## src/rtl/fetch_unit_if.sv

```systemverilog
// rtl/fetch_unit_if.sv - instruction memory request/ack bus between fetch unit and memory
interface fetch_unit_if #(
  parameter int PC_WIDTH = 64
) ();
  logic                imem_req;
  logic [PC_WIDTH-1:0] imem_addr;
  logic [31:0]         imem_rdata;
  logic                imem_ack;

  modport master (
    output imem_req,
    output imem_addr,
    input  imem_rdata,
    input  imem_ack
  );

  modport slave (
    input  imem_req,
    input  imem_addr,
    output imem_rdata,
    output imem_ack
  );
endinterface

```

## src/rtl/fetch_unit.sv

```systemverilog
// rtl/fetch_unit.sv - PC owner, imem fetcher, fetch buffer, IR and immediate generator
module fetch_unit #(
  parameter int                  PC_WIDTH = 64,
  parameter logic [PC_WIDTH-1:0] RESET_PC = '0
) (
  input  logic                clk,
  input  logic                reset_n,
  input  logic                pc_write,
  input  logic                pc_write_cond,
  input  logic                branch_op,
  input  logic [1:0]          pc_src,
  input  logic                load_ir,
  input  logic [PC_WIDTH-1:0] alu_result,
  input  logic [PC_WIDTH-1:0] alu_out,
  input  logic                alu_zero,
  fetch_unit_if.master        imem,
  output logic [PC_WIDTH-1:0] pc,
  output logic [31:0]         instruction,
  output logic [4:0]          rs1,
  output logic [4:0]          rs2,
  output logic [4:0]          rd,
  output logic [PC_WIDTH-1:0] imm,
  output logic                instr_valid,
  output logic                fetch_stall
);

  typedef enum logic [1:0] {START, FETCH, READY, IDLE} state_t;

  state_t              state, state_next;
  logic [PC_WIDTH-1:0] pc_next;
  logic [PC_WIDTH-1:0] fetch_addr;
  logic [31:0]         buffer;
  logic                discard;
  logic                take;
  logic                pc_we;

  function automatic logic [PC_WIDTH-1:0] immgen(input logic [31:0] w);
    logic [PC_WIDTH-1:0] r;
    r = '0;
    case (w[6:0])
      7'b0010011, 7'b0000011: r = {{(PC_WIDTH-12){w[31]}}, w[31:20]};
      7'b0100011:             r = {{(PC_WIDTH-12){w[31]}}, w[31:25], w[11:7]};
      7'b1100111:             r = {{(PC_WIDTH-13){w[31]}}, w[31], w[7], w[30:25], w[11:8], 1'b0};
      7'b0110111:             r = {{(PC_WIDTH-32){w[31]}}, w[31:12], 12'b0};
      default:                r = '0;
    endcase
    return r;
  endfunction

  always_comb begin
    take  = pc_write_cond & (alu_zero ^ branch_op);
    pc_we = pc_write | take;
    case (pc_src)
      2'd0:    pc_next = alu_result;
      2'd1:    pc_next = alu_out;
      2'd2:    pc_next = {alu_out[PC_WIDTH-1:1], 1'b0};
      default: pc_next = pc;
    endcase
  end

  always_ff @(posedge clk or negedge reset_n) begin
    if (!reset_n) state <= START;
    else          state <= state_next;
  end

  // A returned word is only accepted when no PC write has overtaken the request.
  always_comb begin
    state_next = state;
    case (state)
      START: state_next = FETCH;
      FETCH: if (imem.imem_ack && !discard && !pc_we) state_next = READY;
      READY: begin
        if (pc_we)        state_next = FETCH;
        else if (load_ir) state_next = IDLE;
      end
      IDLE:  if (pc_we) state_next = FETCH;
      default: state_next = START;
    endcase
  end

  always_ff @(posedge clk or negedge reset_n) begin
    if (!reset_n)   pc <= RESET_PC;
    else if (pc_we) pc <= pc_next;
  end

  always_ff @(posedge clk or negedge reset_n) begin
    if (!reset_n) begin
      fetch_addr  <= RESET_PC;
      buffer      <= '0;
      instr_valid <= 1'b0;
      discard     <= 1'b0;
      instruction <= '0;
      imm         <= '0;
    end else begin
      case (state)
        START: begin
          fetch_addr <= pc;
          discard    <= pc_we;
        end
        FETCH: begin
          if (imem.imem_ack) begin
            if (discard || pc_we) begin
              discard    <= 1'b0;
              fetch_addr <= pc_we ? pc_next : pc;
            end else begin
              buffer      <= imem.imem_rdata;
              instr_valid <= 1'b1;
            end
          end else if (pc_we) begin
            discard <= 1'b1;
          end
        end
        READY: begin
          if (load_ir) begin
            instruction <= buffer;
            imm         <= immgen(buffer);
          end
          if (load_ir || pc_we) instr_valid <= 1'b0;
          if (pc_we) fetch_addr <= pc_next;
        end
        IDLE: begin
          if (pc_we) fetch_addr <= pc_next;
        end
        default: ;
      endcase
    end
  end

  assign imem.imem_req  = (state == FETCH);
  assign imem.imem_addr = fetch_addr;
  assign rs1            = instruction[19:15];
  assign rs2            = instruction[24:20];
  assign rd             = instruction[11:7];
  assign fetch_stall    = load_ir & ~instr_valid;

endmodule

```

## src/flat_wrapper.sv

```systemverilog
// flat-port wrapper written by rule: the top's interface ports become plain ports
module fetch_unit_flat 
#(
  parameter int                  PC_WIDTH = 64,
  parameter logic [PC_WIDTH-1:0] RESET_PC = '0
)
  (clk, reset_n, pc_write, pc_write_cond, branch_op, pc_src, load_ir, alu_result, alu_out, alu_zero, pc, instruction, rs1, rs2, rd, imm, instr_valid, fetch_stall, imem_imem_req, imem_imem_addr, imem_imem_rdata, imem_imem_ack);
  fetch_unit_if #(.PC_WIDTH(PC_WIDTH)) imem_i ();
  input  logic clk;
  input  logic reset_n;
  input  logic pc_write;
  input  logic pc_write_cond;
  input  logic branch_op;
  input  logic [1:0] pc_src;
  input  logic load_ir;
  input  logic [PC_WIDTH-1:0] alu_result;
  input  logic [PC_WIDTH-1:0] alu_out;
  input  logic alu_zero;
  output logic [PC_WIDTH-1:0] pc;
  output logic [31:0] instruction;
  output logic [4:0] rs1;
  output logic [4:0] rs2;
  output logic [4:0] rd;
  output logic [PC_WIDTH-1:0] imm;
  output logic instr_valid;
  output logic fetch_stall;
  output wire logic [$bits(imem_i.imem_req)-1:0] imem_imem_req;
  output wire logic [$bits(imem_i.imem_addr)-1:0] imem_imem_addr;
  input wire logic [$bits(imem_i.imem_rdata)-1:0] imem_imem_rdata;
  input wire logic [$bits(imem_i.imem_ack)-1:0] imem_imem_ack;
  assign imem_imem_req = imem_i.imem_req;
  assign imem_imem_addr = imem_i.imem_addr;
  assign imem_i.imem_rdata = imem_imem_rdata;
  assign imem_i.imem_ack = imem_imem_ack;
  fetch_unit #(.PC_WIDTH(PC_WIDTH), .RESET_PC(RESET_PC)) u_core (.clk(clk), .reset_n(reset_n), .pc_write(pc_write), .pc_write_cond(pc_write_cond), .branch_op(branch_op), .pc_src(pc_src), .load_ir(load_ir), .alu_result(alu_result), .alu_out(alu_out), .alu_zero(alu_zero), .imem(imem_i), .pc(pc), .instruction(instruction), .rs1(rs1), .rs2(rs2), .rd(rd), .imm(imm), .instr_valid(instr_valid), .fetch_stall(fetch_stall));
endmodule
```

## config.mk

```make
export PLATFORM = ihp-sg13g2
export DESIGN_NAME = fetch_unit_flat
export DESIGN_NICKNAME = d
export VERILOG_FILES = /design/src/rtl/fetch_unit_if.sv /design/src/rtl/fetch_unit.sv /design/src/flat_wrapper.sv
export SDC_FILE = /design/constraint.sdc
export NUM_CORES = 1
export LEC_CHECK = 0
export BUFFER_PORTS_ARGS = -buffer_cell sg13g2_buf_4
export CAP_MARGIN = 30
export CELL_PAD_IN_SITES_DETAIL_PLACEMENT = 0
export CELL_PAD_IN_SITES_GLOBAL_PLACEMENT = 1
export CORE_ASPECT_RATIO = 0.5
export CORE_UTILIZATION = 35
export CTS_BUF_LIST = sg13g2_buf_8 sg13g2_buf_16
export DETAILED_ROUTE_END_ITERATION = 10
export GPL_ROUTABILITY_DRIVEN = 0
export PLACE_DENSITY_LB_ADDON = 0.08
export SYNTH_ARGS = -nofsm -noshare
export SYNTH_HDL_FRONTEND = slang
export SYNTH_SLANG_ARGS = --single-unit
```

## constraint.sdc

```tcl
create_clock -name clk -period 1.5 [get_ports clk]
set_clock_uncertainty 0.05 [all_clocks]
set_input_delay 0.075 -clock clk [delete_from_list [all_inputs] [get_ports clk]]
set_output_delay 0.075 -clock clk [all_outputs]
set_load 0.1 [all_outputs]
```

==> summary.md, run 1 <==
| Metric | Value |
|---|---|
| Num tapcells | `0` |
| Root Buffer | `buf_16` |
| Final #Nets | `2330` |
| Worst Hold Class | `input pin to register` |
| Outcome | `finished clean` |
| Top-area cell type share of the netlist area | `47.8%` |
| WHS Endpoint | `u_core.pc[56]` |
| Final worst path period need | `1430 ps` |
| Initial antenna violation count | `0` |
| TritonCTS Buffers | `38` |
| Clk sinks | `228` |
| Width of the die | `400 um` |
| Synth Area per Inst | `15.4 sq um` |
| Yosys cell types | `29` |
| CTS clock-pin slew for the worst setup and hold paths | `30 ps` |
| Diodes inserted | `0` |
| Wire per inst | `31.3 um` |
| Mapped Cells | `1515` |
| Syn Nets | `1685` |
| Final setup fails | `0` |
| Maximum clock frequency | `698 MHz` |
| DRT Pass-1 Iters | `5` |
| Final period util | `95.5%` |
| WL Metal4 | `1.77 mm` |
| I/O pins | `412` |
| Hold path depth | `3` |
| DR DRC count | `0` |
| Top_reg_cell synth | `dfrbpq_1` |
| Worst setup SP type | `input pin` |
| Static Leak | `2.24 uW` |
| Post-synthesis sequential area ratio | `47.8%` |
| Crit path capture type | `register` |
| Worst skew pair latency | `270 ps` |
| HPWL after DPL | `54.5 mm` |
| Antenna Nets Post-Route | `0` |
| Finished Core Util | `52.3%` |
| Top post-synthesis cells by count | `dfrbpq_1, nand2_1, nand3_1, o21ai_1, buf_1` |
| Post-Place Worst Slack | `-10.2 ps` |
| Initial core utilization | `36.1%` |
| Largest net degree at the start of global routing | `9` |
| Type of the worst setup path | `input pin to register` |
| Hold_sp | `alu_out[56]` |
| Clock Path Buffers | `3` |
| Final count of hold timing violations | `0` |
| Max Slew Vio Count | `0` |
| Fin area | `0.0339 sq mm` |
| GRT Residual Overflow | `0` |
| Reg2reg start | `u_core.state[1]` |
| Leading area contributor after synthesis | `dfrbpq_1` |
| Least-Margin Pin Slew | `371 ps` |
| Row cnt | `47` |
| Post-Route WL | `67.7 mm` |
| Worst R2R End | `u_core.imem.imem_addr[1]` |
| Cell with the most instances after synthesis | `dfrbpq_1` |
| Area growth from synthesis to layout | `45.0%` |
| Worst-case reg-to-reg path depth | `9` |
| Synthesis warning total | `1` |
| Worst-path fanout max | `8` |
| Fill cell count | `3616` |
| Vias post-DR | `13000` |
| H-tree Lvls | `3` |
| DR WL Metal3 | `25.5 mm` |
| Drt via density | `6.03` |
| First-pass GRT wire length | `102 mm` |
| WL Metal2 | `40.4 mm` |
| CP Data Required Time | `1600 ps` |
| Max-cap violations | `0` |
| CORE AREA | `0.0648 sq mm` |
| Worst vdd ir | `0.0314 V` |
| Initial DRC Count | `846` |
| Yosys reg bits | `228` |
| RSZ-0062 raised after global routing | `true` |
| Relative slew slack | `85.2%` |
| Dominant cells by area after synthesis | `dfrbpq_1, nand3_1, o21ai_1, nand2_1, a21oi_1` |
| Tot GR Track Use | `9.88%` |
| Pwr Density | `775 mW/mm^2` |
| DP Area | `0.0303 sq mm` |
| DIE HEIGHT | `218 um` |
| Setup WS post-layout | `68.1 ps` |
| Worst reg2reg setup slack | `120 ps` |
| Share of layout cells above drive strength 1 | `25.8%` |
| Die area | `0.0872 sq mm` |
| Max-fanout violation count | `0` |
| Cell area after synthesis | `0.0234 sq mm` |
| CP arrival | `1530 ps` |
| Postcts setup bufs | `0` |
| IO Port Bufs | `411` |
| Vias in the first global route | `13300` |
| TritonCTS clock tree | `done` |
## layout make-up
| class | instances | area, sq um | area share (%) |
|---|---|---|---|
| sequential | 228 | 11200 | 33.0 |
| timing repair buffer | 785 | 10300 | 30.3 |
| multi-input combinational | 1034 | 10200 | 30.1 |
| clock buffer | 41 | 1860 | 5.49 |
| inverter | 73 | 397 | 1.17 |
| clock inverter | 1 | 10.9 | 0.0321 |
## report_power, final
part           switching, uW  internal [uW]  total, uW
clock network           1990           3980       5980
logic                   6350           2890       9240
registers                826          10200      11000
total                   9170          17100      26300
## layout by cell type (no fill, tap or decap), types with 2 or more instances in the layout
cell	Yosys	final
o21ai_1	137	137
nor4_1	3	3
a21oi_1	133	133
nor3_1	2	2
nand3_1	150	150
buf_16	1	42
mux2_1	59	59
buf_4	1	423
dlygate4sd3_1	0	92
and3_1	3	3
buf_1	136	179
inv_1	73	73
nor2_1	66	66
a21o_1	15	15
nand2_1	169	169
nand2b_1	64	64
dfrbpq_1	228	228
buf_2	29	58
and2_1	13	13
or3_1	63	63
a22oi_1	14	14
a221oi_1	64	64
buf_8	13	32
nor2b_1	73	72
## logic make-up after synthesis
| kind of cell | count (synthesis) | synth area share, % |
|---|---|---|
| and+or+nand+nor | 610 | 23.0 |
| AOI/OAI and AO/OA | 364 | 16.0 |
| buffers and inverters | 253 | 8.62 |
| DFF | 228 | 47.8 |
| muxes | 59 | 4.58 |
| xor gates and xnor gates | 1 | 0.0621 |
## state kept, by name (all words and copies together) (netlist names)
register	flops
u_core.instruction	32
u_core.pc	64
u_core.state	2
u_core.discard	1
u_core.buffer	32
u_core.imm	32
u_core.instr_valid	1
u_core.imem.imem_addr	64
## per-layer routing
layer,GRT usage [%],vias up,part of all wire [%]
Metal1,-,6683,-
Metal2,27.2,6023,60
Metal3,13.5,324,38
Metal4,0.183,2,2.6
Metal5,0,-,0.0044
## worst max-delay path by stage
stage	from	to	slack, ps	depth (start not counted)
6_report	pc_src[0]	u_core.pc[26]	70	8
5_1_grt	u_core.imm[62]	imm[35]	-30	6
4_1_cts	pc_src[0]	u_core.pc[26]	10	8
3_5_place_dp	branch_op	u_core.pc[2]	-10	11
3_3_place_gp	branch_op	u_core.pc[18]	80	8
2_1_floorplan	u_core.state[0]	u_core.imem.imem_addr[49]	30	8
## metrics by stage
step / instances / total power, uW / hold slack [ps] / setup TNS [ps]
floorplan: 1515 / 17300 / 122 / 0
global placement: 2027 / 20200 / 223 / 0
detailed placement: 2028 / 20200 / 223 / -17.7
CTS: 2158 / 26400 / 0.237 / 0
global route: 2162 / 27200 / 0.0318 / -307
finish: 2162 / 26300 / 28.6 / 0
## what timing repair did
item	4_1_cts	5_1_grt
gates resized for setup	22	6
hold buffers	88	4
endpoints found under the setup margin	16	19
endpoints found under the hold margin	87	4
## worst max-delay path: stages
cell and delay, ps:
dlygate4sd3_1 360, buf_4 90, buf_2 120, nor2_1 100, buf_4 160, buf_2 120
a221oi_1 90, dlygate4sd3_1 400
Note: power is estimated with default switching activity, not from simulation.
==> run 2, diff against run 1 <==
Settings changed: CAP_MARGIN 30 to default, GPL_TIMING_DRIVEN from default to 0.
==> summary.md, run 2 (same netlist as run 1, synthesis figures left out) <==
| Metric | Value |
|---|---|
| Type of the worst setup path | `register to register (was input pin to register)` |
| Relative slew slack | `84.8% (was 85.2%)` |
| Pwr Density | `778 mW/mm^2 (was 775 mW/mm^2)` |
| Post-Place Worst Slack | `-713 ps (was -10.2 ps)` |
| GRT Residual Overflow | `0 (unchanged)` |
| Non-Filler Instances | `2234 (was 2162)` |
| Vias post-DR | `13600 (was 13000)` |
| CP arrival | `1550 ps (was 1530 ps)` |
| Drt via density | `6.07 (was 6.03)` |
| Width of the die | `400 um (unchanged)` |
| Final worst path period need | `1470 ps (was 1430 ps)` |
| Worst R2R End | `u_core.imem.imem_addr[36] (was u_core.imem.imem_addr[1])` |
| Final setup fails | `0 (unchanged)` |
| Initial antenna violation count | `0 (unchanged)` |
| Final #Nets | `2402 (was 2330)` |
| Share of layout cells above drive strength 1 | `25.4% (was 25.8%)` |
| Vias in the first global route | `14100 (was 13300)` |
| CORE AREA | `0.0648 sq mm (unchanged)` |
| Diodes inserted | `0 (unchanged)` |
| Fill cell count | `3755 (was 3616)` |
| HPWL after DPL | `63.3 mm (was 54.5 mm)` |
| Worst reg2reg setup slack | `30 ps (was 120 ps)` |
| Root Buffer | `buf_16 (unchanged)` |
| Num tapcells | `0 (unchanged)` |
| Area growth from synthesis to layout | `47.3% (was 45.0%)` |
| Row cnt | `47 (unchanged)` |
| Largest net degree at the start of global routing | `9 (unchanged)` |
| Commonest non-fill, non-tap cell in the layout | `buf_4 (unchanged)` |
| Setup TNS | `0 ps (unchanged)` |
| TritonCTS Buffers | `38 (unchanged)` |
| Maximum clock frequency | `680 MHz (was 698 MHz)` |
| DR DRC count | `0 (unchanged)` |
| I/O pins | `412 (unchanged)` |
| Hold_sp | `alu_out[27] (was alu_out[56])` |
| Clk sinks | `228 (unchanged)` |
| DR WL Metal3 | `33.7 mm (was 25.5 mm)` |
| Antenna Nets Post-Route | `0 (unchanged)` |
| Wire per inst | `36.0 um (was 31.3 um)` |
| Initial core utilization | `36.1% (unchanged)` |
| Clock Path Buffers | `3 (unchanged)` |
| Die area | `0.0872 sq mm (unchanged)` |
| DIE HEIGHT | `218 um (unchanged)` |
| Worst-case reg-to-reg path depth | `10 (was 9)` |
| Worst vdd ir | `0.0188 V (was 0.0314 V)` |
| Final count of hold timing violations | `0 (unchanged)` |
| Worst-path fanout max | `8 (unchanged)` |
| Max Slew Vio Count | `0 (unchanged)` |
| Max-cap violations | `0 (unchanged)` |
| TritonCTS clock tree | `done (unchanged)` |
| IO Port Bufs | `409 (was 411)` |
| Initial DRC Count | `913 (was 846)` |
| DRT Pass-1 Iters | `5 (unchanged)` |
| CTS clock-pin slew for the worst setup and hold paths | `30 ps (about the same)` |
| Dpl cells | `2090 (was 2028)` |
| H-tree Lvls | `3 (unchanged)` |
| Least-Margin Pin Slew | `381 ps (was 371 ps)` |
| Worst setup SP type | `register (was input pin)` |
| First-pass GRT wire length | `115 mm (was 102 mm)` |
| Post-Route WL | `80.4 mm (was 67.7 mm)` |
| Commonest cells after routing, fill and taps aside | `buf_4, buf_1, dfrbpq_1 (was buf_4, dfrbpq_1, buf_1)` |
| Crit path capture type | `register (unchanged)` |
| WHS Endpoint | `u_core.pc[27] (was u_core.pc[56])` |
| Worst Hold Class | `input pin to register (unchanged)` |
| Setup WS post-layout | `30.1 ps (was 68.1 ps)` |
| WL Metal2 | `44.5 mm (was 40.4 mm)` |
| Final period util | `98.0% (was 95.5%)` |
| WL Metal4 | `2.08 mm (was 1.77 mm)` |
| Reg2reg start | `u_core.state[0] (was u_core.state[1])` |
| CP Data Required Time | `1580 ps (was 1600 ps)` |
| Outcome | `finished clean (unchanged)` |
| Max-fanout violation count | `0 (unchanged)` |
| Static Leak | `2.18 uW (was 2.24 uW)` |
| Worst skew pair latency | `270 ps (about the same)` |
| Tot GR Track Use | `11.6% (was 9.88%)` |
| Hold path depth | `3 (unchanged)` |
run 2: cell type report:
class	instances	area, sq um	area share [%]
inverters	73	397	1.15
plain buffers	180	1680	4.87
repair buffers	677	9090	26.4
clock inverters	1	10.9	0.0316
clock buffers	41	1860	5.40
multi-input cells	1034	10200	29.7
flip-flops and latches	228	11200	32.5
run 2: layer usage:
| layer | vias up | part of all wire [%] | track usage [%] |
|---|---|---|---|
| Metal4 | 14 | 2.6 | 0.285 |
| Metal1 | 6808 | - | - |
| Metal3 | 298 | 42 | 17.9 |
| Metal5 | - | 0.22 | 0.0626 |
| Metal2 | 6436 | 55 | 29.5 |
run 2: critical path, stage by stage (launching register included):
cell and delay [ps]:
dfrbpq_1 180, buf_8 90, a21o_1 130, a21oi_1 90, buf_4 120, buf_8 90
buf_1 140, buf_2 180, or3_1 110, a21oi_1 60, o21ai_1 110
run 2: worst max path at each step:
stage | endpoint | cells after the start | slack (ps) | start
after global placement | u_core.instruction[17] | 1 | -740 | reset_n
after floorplan | u_core.imem.imem_addr[49] | 8 | 30 | u_core.state[0]
after global routing | u_core.imem.imem_addr[6] | 12 | -30 | u_core.state[0]
final | u_core.imem.imem_addr[36] | 10 | 30 | u_core.state[0]
after detailed placement | u_core.imem.imem_addr[13] | 11 | -710 | alu_zero
after CTS | u_core.imem.imem_addr[14] | 10 | -1 | u_core.state[0]
run 2: timing repair:
item                                    CTS  global route
pin swaps                                 0             6
setup buffers                             3             4
endpoints found under the hold margin    94             0
gates resized for setup                  73            39
endpoints found under the setup margin  169           169
hold buffers                             95             0
run 2: power breakdown:
part	switching (uW)	internal [uW]
clock network	2090	3990
logic	6660	3090
registers	715	10200
run 2: per-stage QoR:
stage	utilization (%)	total power (uW)	hold slack (ps)	area, sq um
3_3_place_gp	45.2	20300	221	29300
3_5_place_dp	47.1	20400	221	30500
6_report	53.1	26800	30.4	34400
2_1_floorplan	-	17300	122	23400
5_1_grt	53.1	27600	6.16	34400
4_1_cts	52.8	26800	0.520	34200
